==> src/rtl/keccak_pkg.sv <==
// Shared Keccak sequencing types: scheduler states, operation modes, round count
// and the rate lookup used to size each squeezed block.
package keccak_pkg;

  localparam int ROUNDS = 24;
  localparam int SIZE_W = 32;

  typedef enum logic [1:0] {
    MODE_SHAKE128 = 2'b00,
    MODE_SHAKE256 = 2'b01,
    MODE_SHA3_256 = 2'b10,
    MODE_SHA3_512 = 2'b11
  } op_mode_t;

  typedef enum logic [2:0] {
    IDLE,
    WAIT_IN,
    ABSORB,
    PERMUTE,
    WAIT_OUT,
    SQUEEZE,
    FINISH
  } sched_state_t;

  // Rate in bits: the part of the 1600-bit state that is absorbed into / squeezed from.
  function automatic logic [SIZE_W-1:0] rate_bits(input op_mode_t mode);
    case (mode)
      MODE_SHAKE128: rate_bits = 32'd1344;
      MODE_SHAKE256: rate_bits = 32'd1088;
      MODE_SHA3_256: rate_bits = 32'd1088;
      default:       rate_bits = 32'd576;
    endcase
  endfunction

endpackage

==> src/rtl/round_counter.sv <==
// Modulo counter that walks the permutation round index. Clear wins over enable;
// terminal flags the final round so the scheduler can leave PERMUTE on time.
module round_counter
  import keccak_pkg::*;
#(
  parameter int MODULUS = ROUNDS,
  parameter int CNT_W   = 5
) (
  input  logic             clk,
  input  logic             rst,
  input  logic             clear,
  input  logic             enable,
  output logic [CNT_W-1:0] count,
  output logic             terminal
);

  assign terminal = (count == CNT_W'(MODULUS - 1));

  // Count up while enabled, wrap after the last round, hold at zero while cleared.
  always_ff @(posedge clk or negedge rst) begin
    if (!rst) begin
      count <= '0;
    end else if (clear) begin
      count <= '0;
    end else if (enable) begin
      count <= terminal ? '0 : count + 1'b1;
    end
  end

endmodule

==> src/rtl/permutation_scheduler.sv <==
// Sequences the Keccak state datapath: absorbs rate blocks from the load stage,
// runs the round permutation, and squeezes rate blocks into the output buffer
// until the requested output length has been produced.
module permutation_scheduler
  import keccak_pkg::*;
#(
  parameter int ROUNDS = keccak_pkg::ROUNDS,
  parameter int SIZE_W = keccak_pkg::SIZE_W
) (
  input  logic              clk,
  input  logic              rst,
  input  logic              copy_control_regs_en,
  input  logic [1:0]        operation_mode_i,
  input  logic [SIZE_W-1:0] output_size_i,
  input  logic              input_buffer_ready,
  input  logic              last_block_in_buffer,
  output logic              input_buffer_consume,
  output logic              state_clear,
  output logic              absorb_en,
  output logic              round_en,
  output logic [4:0]        round_idx,
  input  logic              output_buffer_free,
  output logic              squeeze_en,
  output logic              last_output_block,
  output logic              busy,
  output logic              done
);

  sched_state_t      state, state_next;
  op_mode_t          mode_q, shadow_mode;
  logic [SIZE_W-1:0] remaining, shadow_size, rate;
  logic              pending, is_last, start;
  logic              rc_terminal;

  assign rate  = SIZE_W'(rate_bits(mode_q));
  assign start = (state == IDLE) && (copy_control_regs_en || pending);
  assign busy  = (state != IDLE);

  round_counter #(
    .MODULUS (ROUNDS),
    .CNT_W   (5)
  ) u_round_counter (
    .clk      (clk),
    .rst      (rst),
    .clear    (state != PERMUTE),
    .enable   (state == PERMUTE),
    .count    (round_idx),
    .terminal (rc_terminal)
  );

  // State register; reset drops any message in flight straight back to IDLE.
  always_ff @(posedge clk or negedge rst) begin
    if (!rst) state <= IDLE;
    else      state <= state_next;
  end

  // Next state and strobes; a free output buffer at the last round skips WAIT_OUT.
  always_comb begin
    state_next           = state;
    state_clear          = 1'b0;
    absorb_en            = 1'b0;
    input_buffer_consume = 1'b0;
    round_en             = 1'b0;
    squeeze_en           = 1'b0;
    last_output_block    = 1'b0;
    done                 = 1'b0;
    case (state)
      IDLE: begin
        if (start) begin
          state_clear = 1'b1;
          state_next  = WAIT_IN;
        end
      end
      WAIT_IN: begin
        if (input_buffer_ready) state_next = ABSORB;
      end
      ABSORB: begin
        absorb_en            = 1'b1;
        input_buffer_consume = 1'b1;
        state_next           = PERMUTE;
      end
      PERMUTE: begin
        round_en = 1'b1;
        if (rc_terminal) begin
          if (!is_last)                state_next = WAIT_IN;
          else if (remaining == '0)    state_next = FINISH;
          else if (output_buffer_free) state_next = SQUEEZE;
          else                         state_next = WAIT_OUT;
        end
      end
      WAIT_OUT: begin
        if (output_buffer_free) state_next = SQUEEZE;
      end
      SQUEEZE: begin
        squeeze_en = 1'b1;
        if (remaining <= rate) begin
          last_output_block = 1'b1;
          state_next        = FINISH;
        end else begin
          state_next = PERMUTE;
        end
      end
      FINISH: begin
        done       = 1'b1;
        state_next = IDLE;
      end
      default: state_next = IDLE;
    endcase
  end

  // Message context: mode and bits still owed; compare before subtract keeps remaining from wrapping.
  always_ff @(posedge clk or negedge rst) begin
    if (!rst) begin
      mode_q    <= MODE_SHAKE128;
      remaining <= '0;
      is_last   <= 1'b0;
    end else begin
      if (start) begin
        if (pending) begin
          mode_q    <= shadow_mode;
          remaining <= shadow_size;
        end else begin
          mode_q    <= op_mode_t'(operation_mode_i);
          remaining <= output_size_i;
        end
      end
      if (state == WAIT_IN && input_buffer_ready) is_last <= last_block_in_buffer;
      if (state == SQUEEZE && remaining > rate)   remaining <= remaining - rate;
    end
  end

  // One-deep holding slot for a copy that arrives while busy or while IDLE drains the slot.
  always_ff @(posedge clk or negedge rst) begin
    if (!rst) begin
      pending     <= 1'b0;
      shadow_mode <= MODE_SHAKE128;
      shadow_size <= '0;
    end else if (copy_control_regs_en && (state != IDLE || pending)) begin
      pending     <= 1'b1;
      shadow_mode <= op_mode_t'(operation_mode_i);
      shadow_size <= output_size_i;
    end else if (state == IDLE && pending) begin
      pending <= 1'b0;
    end
  end

endmodule

==> config.mk <==
export PLATFORM = asap7
export DESIGN_NAME = permutation_scheduler
export DESIGN_NICKNAME = d
export VERILOG_FILES = /design/src/rtl/keccak_pkg.sv /design/src/rtl/round_counter.sv /design/src/rtl/permutation_scheduler.sv
export SDC_FILE = /design/constraint.sdc
export NUM_CORES = 1
export LEC_CHECK = 0
export ABC_AREA = 1
export BUFFER_PORTS_ARGS = -buffer_cell BUFx2_ASAP7_75t_R
export CAP_MARGIN = 20
export CORE_AREA = 1 1 14.2 14.4
export CORNER = TC
export CTS_CLUSTER_SIZE = 12
export DETAILED_ROUTE_END_ITERATION = 10
export DIE_AREA = 0 0 15.2 15.4
export GPL_TIMING_DRIVEN = 0
export PLACE_DENSITY_LB_ADDON = 0.05
export SLEW_MARGIN = 20
export SYNTH_ARGS = -nofsm -noshare
export SYNTH_HDL_FRONTEND = slang
export SYNTH_SLANG_ARGS = --single-unit
==> constraint.sdc <==
# times in ps, capacitances in fF
create_clock -name clk -period 420 [get_ports clk]
set_input_delay 21 -clock clk [delete_from_list [all_inputs] [get_ports clk]]
set_output_delay 21 -clock clk [all_outputs]
set_load 5 [all_outputs]
; Word level (Yosys, flattened, before mapping)
; Index checks and enable logic that the tools add are counted.
[totals]
regBits = 78
latchBits = 0
ram_bits = 0
mem_bits_ro = 0
in_bits = 40
wordCells = 69
n_memories = 0
[classes]
add_sub_neg = 2
n_mul = 0
div = 0
magnitude_cmp = 2
eq_ne = 14
shifts = 0
muxes = 27
n_bitwise = 0
reduce_logical = 16
[ops]
columns = op, count
row1 = 32-bit two-way mux, 3
row2 = 32-bit greater-than comparator, 1
row3 = 32-bit less-or-equal comparator, 1
row4 = 32-bit zero test, 1
row5 = 32-bit subtractor, 1
row6 = 11-bit one-hot mux with 2 select lines, 1
row7 = 3-bit two-way mux, 6
row8 = 3-bit one-hot mux with 6 select lines, 1
row9 = 5-bit two-way mux, 3
row10 = 1-bit two-way mux, 11
row11 = "3-bit == test, second input constant", 3
row12 = "2-bit != test, second input constant", 4
row13 = "3-bit by 2-bit == test with 1-bit output, second input constant", 2
row14 = 2-bit nonzero test, 3
row15 = "5-bit by 1-bit adder with 5-bit output, second input constant", 1
row16 = "5-bit == test, second input constant", 1
row17 = 1-bit logical AND, 5
row18 = 2-bit two-way mux, 2
row19 = 4-bit AND reduction, 1
row20 = "3-bit by 1-bit == test with 1-bit output, second input constant", 1
row21 = 3-bit zero test, 1
row22 = "3-bit by 2-bit != test with 1-bit output, second input constant", 1
row23 = 3-bit nonzero test, 1
row24 = "2-bit by 1-bit == test with 1-bit output, second input constant", 1
row25 = other kinds (4), 5

; Depth between registers and ports, before layout
; Gate-level depths: netlist of run 1.
[depth]
depth_word = 6
ltp_mapped = 11

; By module
; From an unflattened synthesis of run 1, not the netlist that was laid out.
[unflattened]
hier_cells = 580
hier_area_um2 = 76.501
[modules_own_cells]
columns = module, instances, cells_per_inst, area_per_inst_um2
row1 = permutation_scheduler, 1, 544, 71.719
row2 = round_counter, 1, 36, 4.782

; Least setup slack after synthesis of run 1
; No wires, ideal clock.
[synth_timing]
path_type = reg-to-reg
start = register mode_q[0]
end = register remaining[23]
arrival_ps = 363.9
required_ps = 398.9
setup_slack_ps = 34.9
stages_incl_launch_ff = 11
period_less_slack_ps = 385.1
cell_sequence = DFFASRHQNx1 > NOR2x2 > XOR2x2 > NOR2x2 > AOI21x1 > NAND2x2 > OAI21x1 > AOI21x1 > BUFx6f > AO21x1 > NAND2x2
[synth_via]
elab_chain_cells = 6
elab_cells_between_ends = 10
[synth_lines]
columns = element, line
row1 = "start, declared", permutation_scheduler.sv:30  ; op_mode_t mode_q, shadow_mode;
row2 = "start signal, assigned", permutation_scheduler.sv:120  ; mode_q <= shadow_mode;
row3 = "start signal, assigned", permutation_scheduler.sv:123  ; mode_q <= op_mode_t'(operation_mode_i);
row4 = 2-bit == test or 2-bit by 1-bit == test with 1-bit output (tied branches), keccak_pkg.sv:27  ; case (mode)
row5 = 2-bit OR reduction (no line), -
row6 = 11-bit one-hot mux with 2 select lines *, keccak_pkg.sv:27
row7 = 32-bit greater-than comparator, permutation_scheduler.sv:128  ; if (state == SQUEEZE && remaining > rate) remaining <= remaining - rate;
row8 = 1-bit logical AND, permutation_scheduler.sv:128
row9 = 32-bit two-way mux or 2-bit nonzero test (tied branches), -
row10 = "end signal, assigned", permutation_scheduler.sv:121  ; remaining <= shadow_size;
row11 = "end signal, assigned", permutation_scheduler.sv:124  ; remaining <= output_size_i;
row12 = "end signal, assigned", permutation_scheduler.sv:128
row13 = "end, declared", permutation_scheduler.sv:31  ; logic [SIZE_W-1:0] remaining, shadow_size, rate;
; Mark *: on every way between the ends. The rest lies on a longest branch, timed or not.
; A chain may end at the register's enable or synchronous reset.

; Worst setup path after layout of run 1
[layout_timing]
start = register mode_q[0]
end = register remaining[11]
; The elaborated chain is that of the path after synthesis.

==> summary.txt, run 1 <==
post-synth cell types: 30
R2R setup slack: 19 ps
period utilization: 0.9551
smallest hold slack: 7.664 ps
clk buf depth: 2
Worst-path clk slew: 26 ps
post-synth top area cell: DFFASRHQNx1
CTS tree: done
vias: 5829
hold depth: 4
Cells after Synth: 587
# diodes: 0
status: finished, final reports clean
Slew Limit Fails: 0
Fin. Hold Viols: 0
drt wl/cell: 1.875 µm
CP required: 467 ps
largest net degree at the start of global routing: 32
DR DRC count: 0
f_max: 2493 MHz
worst vdd ir: 3.210 mV
DP Worst Slack: -12.32 ps
critical path type: flop to flop
reg2reg end: remaining[11]$_DFFE_PN0P_
Filler Cell Count: 969
setup TNS: 0 ps
Finished Layout Cells: 907
YS warnings: 1
I/O pin count: 53
CORE AREA: 173.6 µm²
overflow left after global routing: 0
first-pass GRT wire length: 2.741 mm
Die Wd: 15.20 µm
die area: 234.1 µm²
CP Launch Type: flop
vias in the first global route: 5531
Critical Path Fanout Max: 10
synthesized area: 76.20 µm²
fin crit period: 401.2 ps
CTS buffer count: 9
Min-Delay Endpoint: shadow_size[23]$_DFFE_PN0P_
starting density of the core: 0.4389
Reg area: 29.57 µm²
drt total wl: 1.701 mm
reg2reg path depth: 10
Layout Utilization: 0.5425
Hold Crit Start: output_size_i[23]
area taken by multi-input logic gates: 41.47 µm²
Area growth syn-to-layout: 23.61%
Final Cell Area: 94.19 µm²
Slew @ Worst Pin: 117.5 ps
DR iter-0 viols: 129
top cells by area, synth: DFFASRHQNx1, NOR2x1, AO21x1
GPL Wtd Cong: 0.5735
placed wire-length estimate: 1.291 mm
count of final setup violators: 0
CP endpoint kind: flop
normalized max-slew margin: 0.6329
worst hold path class: primary input to flop
Total GRT Usage: 0.09091
average cell area after synthesis: 0.1298 µm²
leakage: 63.61 nW
Max Cap Viol: 0
total chip power: 1.343 mW
Cells after DPL: 816
root buffer cell: BUFx4
share of cells above drive strength 1: 0.2954
row cnt: 49
final net count: 844
Area after DPL: 86.87 µm²
die height: 15.40 µm
RSZ-0062 raised after global routing: false
DR vias/cell: 6.427
Worst-Skew Late Latency: 65 ps
Post-DRT Antenna Nets: 0
Arr. time, crit path: 448 ps
setup ws final: 18.84 ps
flops & latches, synth: 78
sequential share of the synthesized area: 0.3881
worst r2r src: mode_q[0]$_DFFE_PN0P_
Synth top area share: 0.3881
H-tree level count: 3
First-pass DRT Iterations: 3
CTS sink cnt: 78
Worst Skew: 4.619 ps
PwrDens: 14260 nW/µm²
count of buffers from port buffering: 52
==> registers in the layout, summed over array words and instances, names as in the netlist <==
register / cells
pending: 1
shadow_mode: 2
shadow_size: 32
state: 3
u_round_counter.count: 5
mode_q: 2
is_last: 1
remaining: 32
==> worst max-delay path: stages, from the launching register on <==
cell and delay (ps):
DFFASRHQNx1 85, NOR2x2 33, XOR2x2 46, NAND2x1 12
OAI21x1 33, NOR2x1 31, AOI21x1 18, OAI21x1 30
BUFx2 49, OA21x2 28, OAI21x1 12
==> power by group <==
group | switching (mW) | leakage [nW] | total [mW] | internal [mW]
logic | 0.470 | 48.1 | 0.816 | 0.346
registers | 0.0818 | 13.5 | 0.386 | 0.304
clock network | 0.0857 | 2.02 | 0.142 | 0.0560
total | 0.637 | 63.6 | 1.34 | 0.706
==> worst max path at each step <==
| stage | startpoint | end | slack (ps) | cells past startpoint |
|---|---|---|---|---|
| final | mode_q[0]$_DFFE_PN0P_ | remaining[11]$_DFFE_PN0P_ | 19 | 10 |
| after global routing | mode_q[0]$_DFFE_PN0P_ | remaining[11]$_DFFE_PN0P_ | 2 | 10 |
| after CTS | mode_q[0]$_DFFE_PN0P_ | remaining[7]$_DFFE_PN0P_ | 13 | 10 |
| after detailed placement | mode_q[0]$_DFFE_PN0P_ | remaining[26]$_DFFE_PN0P_ | -12 | 10 |
| after global placement | mode_q[0]$_DFFE_PN0P_ | remaining[26]$_DFFE_PN0P_ | -10 | 10 |
| after floorplan | mode_q[0]$_DFFE_PN0P_ | remaining[23]$_DFFE_PN0P_ | 35 | 10 |
==> Yosys cell counts <==
| master | n |
|---|---|
| OAI21x1 | 30 |
| OA21x2 | 18 |
| INVx4 | 1 |
| OAI22x1 | 1 |
| DFFASRHQNx1 | 78 |
| AOI22x1 | 4 |
| OR4x1 | 1 |
| AND2x2 | 16 |
| AND4x2 | 3 |
| XNOR2x2 | 3 |
| NAND3x1 | 9 |
| TIEHIx1 | 1 |
| AO21x1 | 85 |
| BUFx3 | 1 |
| AOI21x1 | 23 |
| INVx1 | 63 |
| AND3x1 | 27 |
| OA211x2 | 4 |
| XOR2x2 | 12 |
| OR3x1 | 8 |
| BUFx6f | 2 |
| AOI221x1 | 2 |
| NOR3x1 | 5 |
| NAND2x2 | 3 |
| AND4x1 | 6 |
| NAND2x1 | 47 |
| NOR2x1 | 104 |
| BUFx2 | 26 |
| OA22x2 | 1 |
| NOR2x2 | 3 |
==> cell usage in the layout (no fill, tap or decap), types with 5 or more instances in the layout <==
master,instances
BUFx2,148
NOR2x1,104
AO21x1,85
DFFASRHQNx1,78
TIEHIx1,78
INVx1,62
NAND2x1,47
OAI21x1,30
AND3x1,27
AOI21x1,23
OA21x2,18
AND2x2,16
XOR2x2,12
NAND3x1,9
BUFx4,9
OR3x1,8
AND4x1,6
NOR3x1,5
==> routing by layer <==
layer / global-route usage / vias up / routed length (µm)
M4: 0.02155 / 35 / 130
M2: 0.2178 / 3244 / 696
M7: 0 / - / 0
M6: 0 / 0 / 0
M1: - / 2277 / -
M3: 0.1827 / 273 / 840
M5: 0.02198 / 0 / 34
==> final cells by class <==
type	instances	share of cell area
multi-input combinational	415	0.4402
sequential	78	0.3139
clock inverter	6	0.005728
clock buffer	10	0.01192
tie	78	0.03622
inverter	64	0.03034
timing repair buffer	129	0.1070
tap	98	0.03034
buffer	29	0.02430
==> repair_timing <==
| item | 4_1_cts | 5_1_grt |
|---|---|---|
| hold buffers | 72 | 0 |
| endpoints found under the hold margin | 92 | 0 |
| gates resized for setup | 1 | 1 |
| pin swaps | 2 | 0 |
| endpoints found under the setup margin | 18 | 1 |
| setup buffers | 3 | 0 |
==> cell families after synthesis <==
family                 Yosys count  synth area share
XOR/XNOR                        15           0.03157
buffers and inverters           93           0.06716
AND/OR/NAND/NOR                232            0.2868
AO/OA/AOI/OAI                  168            0.2258
other                            1         0.0005741
flip-flops                      78            0.3881
Note: power is estimated with default switching activity, not from simulation.
==> run 2: changes to the inputs <==
==> constraint.sdc (replaced) <==
# times in ps, capacitances in fF
create_clock -name clk -period 510 [get_ports clk]
set_input_delay 25.5 -clock clk [delete_from_list [all_inputs] [get_ports clk]]
set_output_delay 25.5 -clock clk [all_outputs]
set_load 5 [all_outputs]
==> run 2 against run 1 <==
Against the previous run:
- global-route usage hardly changed
- sequential share of layout area up 0.19 points
- clock power decreased by 18%
- flip-flop and latch count unchanged
- sequential power is 18% lower
- clock-buffer cell count did not move
- worst hold slack got worse by 3.6 ps
- via count stayed put
- critical path depth did not move
- total power decreased by 19%
- register-to-register slack better by 56 ps
- routed wire length decreased by 0.59%
- critical endpoint is now remaining[31]$_DFFE_PN0P_
- largest power group unchanged
==> summary.txt, run 2 (synthesized netlist as in run 1, its figures left out) <==
status: finished, final reports clean
combinational share of power: 0.603
PwrDens: 11670 nW/µm²
first-pass GRT wire length: 2.729 mm
placed wire-length estimate: 1.291 mm
share of cells above drive strength 1: 0.2898
starting density of the core: 0.4389
setup ws final: 75.14 ps
Max Cap Viol: 0
Worst-path clk slew: 26 ps
Total GRT Usage: 0.09056
root buffer cell: BUFx4
count of buffers from port buffering: 52
critical path type: flop to flop
postcts setup bufs: 0
worst vdd ir: 2.905 mV
die area: 234.1 µm²
Cells after DPL: 816
clk buf depth: 2
row cnt: 49
fin crit period: 434.9 ps
Fin. Hold Viols: 0
Post-DRT Antenna Nets: 0
count of final setup violators: 0
Final Cell Area: 93.63 µm²
DR vias/cell: 6.462
vias in the first global route: 5500
CTS buffer count: 9
commonest non-fill, non-tap cell in the layout: BUFx2
Arr. time, crit path: 482 ps
RSZ-0062 raised after global routing: false
DR DRC count: 0
CTS sink cnt: 78
worst hold path class: primary input to flop
die height: 15.40 µm
Int Pwr: 0.5711 mW
leakage: 62.74 nW
Critical Path Fanout Max: 10
Area growth syn-to-layout: 22.89%
normalized max-slew margin: 0.6249
switching part of the total: 0.4775
DR iter-0 viols: 134
total chip power: 1.093 mW
Psw: 0.5219 mW
drt wl/cell: 1.875 µm
most frequent cells in the layout: BUFx2, NOR2x1, AO21x1
smallest hold slack: 4.099 ps
share of power burned in registers: 0.290
GPL Wtd Cong: 0.5735
biggest regs: remaining x32, shadow_size x32, u_round_counter.count x5
Slew Limit Fails: 0
CORE AREA: 173.6 µm²
CTS tree: done
largest net degree at the start of global routing: 32
CP required: 557 ps
Finished Layout Cells: 902
First-pass DRT Iterations: 3
Worst-Skew Late Latency: 65 ps
setup TNS: 0 ps
Worst Skew: 4.312 ps
Layout Utilization: 0.5393
Area after DPL: 86.87 µm²
Slew @ Worst Pin: 120.0 ps
H-tree level count: 3
drt total wl: 1.691 mm
CP Launch Type: flop
# diodes: 0
vias: 5829
DP Worst Slack: 77.68 ps
Die Wd: 15.20 µm
CP endpoint kind: flop
I/O pin count: 53
clock power share: 0.107
overflow left after global routing: 0
final net count: 839
f_max: 2300 MHz
period utilization: 0.8527
[run 2: cell types whose count changed in the layout (fill, tap and decap cells not counted), sizes merged]
cell	change
BUF	-5
[run 2: path summary, 6_finish.rpt]
| check | start | to | slack (ps) | depth (start not counted) |
|---|---|---|---|---|
| setup / recovery | mode_q[0]$_DFFE_PN0P_ | remaining[31]$_DFFE_PN0P_ | 75 | 10 |
| hold / removal | input_buffer_ready | state[1]$_DFFE_PN0P_ | 4 | 4 |
| setup reg to reg | mode_q[0]$_DFFE_PN0P_ | remaining[31]$_DFFE_PN0P_ | 75 | 10 |
| hold reg to reg | remaining[14]$_DFFE_PN0P_ | remaining[14]$_DFFE_PN0P_ | 65 | 1 |
| max in group asynchronous | rst | shadow_size[18]$_DFFE_PN0P_ | 434 | 6 |
| min in group asynchronous | rst | remaining[28]$_DFFE_PN0P_ | 13 | 5 |
[run 2: routing by layer]
metal	GRT usage	wire, µm	vias up
M7	0	0	-
M6	0	0	0
M5	0.02198	34	0
M4	0.02155	127	39
M3	0.1810	838	278
M2	0.2180	691	3245
M1	-	-	2267
[run 2: power groups by stage]
stage	Sequential, mW	Combinational (mW)	Clock, mW
6_report	0.317	0.659	0.117
5_1_grt	0.323	0.692	0.125
4_1_cts	0.318	0.660	0.120
3_5_place_dp	0.323	0.648	0
3_3_place_gp	0.322	0.641	0
2_1_floorplan	0.313	0.562	0
[run 2: repair_timing]
action | CTS | global route
hold buffers | 70 | 0
gates resized for setup | 0 | 0
hold endpoints to repair | 63 | 0
[run 2: worst max-delay path, cell delays in order (launching register included)]
cell         delay, ps
DFFASRHQNx1         85
NOR2x2              33
XOR2x2              48
NOR2x2              14
AOI21x1             49
NAND2x2             25
OAI21x1             21
AOI21x1             46
BUFx6f              42
AO21x1              31
AOI21x1             14
[run 2: cell type report]
class                   count  area, µm²
well taps                  98      2.858
multi-input cells         415      41.47
clock inverters             6     0.5395
inverters                  64      2.843
tie cells                  78      3.412
repair buffers            124      9.550
plain buffers              29      2.274
clock buffers              10      1.123
flip-flops and latches     78      29.57
fillers                   964      79.97
==> run 3: changes to the inputs <==
--- a/config.mk
+++ b/config.mk
@@ -14,7 +14,8 @@
 export DETAILED_ROUTE_END_ITERATION = 10
 export DIE_AREA = 0 0 15.2 15.4
 export GPL_TIMING_DRIVEN = 0
-export PLACE_DENSITY_LB_ADDON = 0.05
+export PLACE_DENSITY = 0.62
+export SKIP_CTS_REPAIR_TIMING = 1
 export SLEW_MARGIN = 20
 export SYNTH_ARGS = -nofsm -noshare
 export SYNTH_HDL_FRONTEND = slang
==> run 3 against run 2 <==
Against the previous run:
- clock skew rose by 0.74 ps
- largest cell class unchanged
- combinational power barely moved
- critical path type is now flop to output pin
- clock power rose by 9%
- routed wire length fell by 1.7%
- first-iteration DRC count fell by 22%
- highest routed layer unchanged
==> summary.txt, run 3 (synthesized netlist as in run 1, its figures left out) <==
status: finished, final reports clean
Arr. time, crit path: 404 ps
drt total wl: 1.663 mm
Area growth syn-to-layout: 23.17%
clk buf depth: 2
Layout Utilization: 0.5406
setup ws final: 80.12 ps
WL M3: 827 µm
Area after DPL: 86.87 µm²
DR iter-0 viols: 105
share of power burned in registers: 0.288
Final Cell Area: 93.85 µm²
final net count: 839
First-pass DRT Iterations: 3
H-tree level count: 3
PwrDens: 11750 nW/µm²
DP Worst Slack: 81.11 ps
share of cells above drive strength 1: 0.2898
count of final setup violators: 0
CORE AREA: 173.6 µm²
Post-DRT Antenna Nets: 0
die height: 15.40 µm
vias: 5810
drt wl/cell: 1.844 µm
WL M4: 135 µm
placed wire-length estimate: 1.248 mm
starting density of the core: 0.4389
leakage: 63.12 nW
biggest regs: remaining x32, shadow_size x32, u_round_counter.count x5
die area: 234.1 µm²
root buffer cell: BUFx4
period utilization: 0.8429
RSZ-0062 raised after global routing: false
commonest non-fill, non-tap cell in the layout: BUFx2
most frequent cells in the layout: BUFx2, NOR2x1, AO21x1
# diodes: 0
Fin. Hold Viols: 0
Int Pwr: 0.5863 mW
M2 Routed Length: 664 µm
worst hold path class: primary input to flop
combinational share of power: 0.596
Psw: 0.5168 mW
Worst-path clk slew: 25 ps
Slew Limit Fails: 0
setup TNS: 0 ps
vias in the first global route: 5156
worst vdd ir: 3.024 mV
Worst-Skew Late Latency: 66 ps
CP Launch Type: flop
Total GRT Usage: 0.08652
smallest hold slack: 3.954 ps
clock power share: 0.116
CTS sink cnt: 78
fin crit period: 429.9 ps
row cnt: 49
CTS tree: done
GPL Wtd Cong: 0.5902
critical path type: flop to output pin
CP required: 485 ps
first-pass GRT wire length: 2.598 mm
Filler Cell Count: 966
I/O pin count: 53
Max Cap Viol: 0
Worst Skew: 5.053 ps
switching part of the total: 0.4685
overflow left after global routing: 0
count of buffers from port buffering: 52
CTS buffer count: 9
Critical Path Fanout Max: 8
Slew @ Worst Pin: 118.4 ps
normalized max-slew margin: 0.6298
largest net degree at the start of global routing: 35
Die Wd: 15.20 µm
CP endpoint kind: output pin
f_max: 2326 MHz
DR DRC count: 0
DR vias/cell: 6.441
==> run 3: cell count changes in the layout (fill, tap and decap cells not counted) <==
cell / before / now
INVx4: 2 / 3
INVx6: 2 / 0
INVx3: 3 / 0
INVx5: 0 / 1
BUFx2: 147 / 148
BUFx10: 1 / 3
==> run 3: final cells by class <==
| class | instances | area, µm² | area share |
|---|---|---|---|
| tie cells | 78 | 3.412 | 0.03635 |
| inverters | 64 | 2.843 | 0.03029 |
| repair buffers | 124 | 9.550 | 0.1018 |
| well taps | 98 | 2.858 | 0.03045 |
| clock buffers | 13 | 1.604 | 0.01709 |
| clock inverters | 3 | 0.2770 | 0.002952 |
| flip-flops and latches | 78 | 29.57 | 0.3151 |
| multi-input cells | 415 | 41.47 | 0.4418 |
| plain buffers | 29 | 2.274 | 0.02423 |
==> run 3: worst paths after layout <==
path                                           start                          to  slack, ps  depth (start not counted)
max                            mode_q[0]$_DFFE_PN0P_           last_output_block         80                          8
min                               output_buffer_free        state[0]$_DFFE_PN0P_          4                          5
max reg2reg                    mode_q[0]$_DFFE_PN0P_   remaining[18]$_DFFE_PN0P_         80                         10
min reg2reg                remaining[14]$_DFFE_PN0P_   remaining[14]$_DFFE_PN0P_         62                          1
max in group asynchronous                        rst  shadow_size[7]$_DFFE_PN0P_        437                          6
min in group asynchronous                        rst   remaining[28]$_DFFE_PN0P_         12                          5
==> run 3: critical path, stage by stage (launching register included) <==
cell and delay [ps]:
DFFASRHQNx1 84, NOR2x2 34, XOR2x2 48, NOR2x2 14
AOI21x1 48, NAND2x2 25, OAI21x1 21, AND3x1 32
BUFx2 30
==> run 3: metal layers <==
metal / vias up / share of wire / track usage
M3: 287 / 0.50 / 0.1708
M5: 0 / 0.020 / 0.02249
M6: 0 / 0 / 0
M2: 3228 / 0.40 / 0.2086
M4: 28 / 0.081 / 0.02155
M1: 2267 / - / -
M7: - / 0 / 0
==> run 3: per-stage QoR <==
step / cells / total power, mW
after global placement: 814 / 0.9594
after detailed placement: 816 / 0.9688
after global routing: 902 / 1.149
final: 902 / 1.103
after CTS: 832 / 1.097
after floorplan: 664 / 0.8751
==> run 3: power groups by stage <==
stage               clock (mW)  sequential, mW  combinational (mW)
CTS                      0.131           0.318               0.648
global route             0.135           0.322               0.691
detailed placement           0           0.323               0.646
floorplan                    0           0.313               0.562
global placement             0           0.322               0.638
finish                   0.128           0.318               0.657
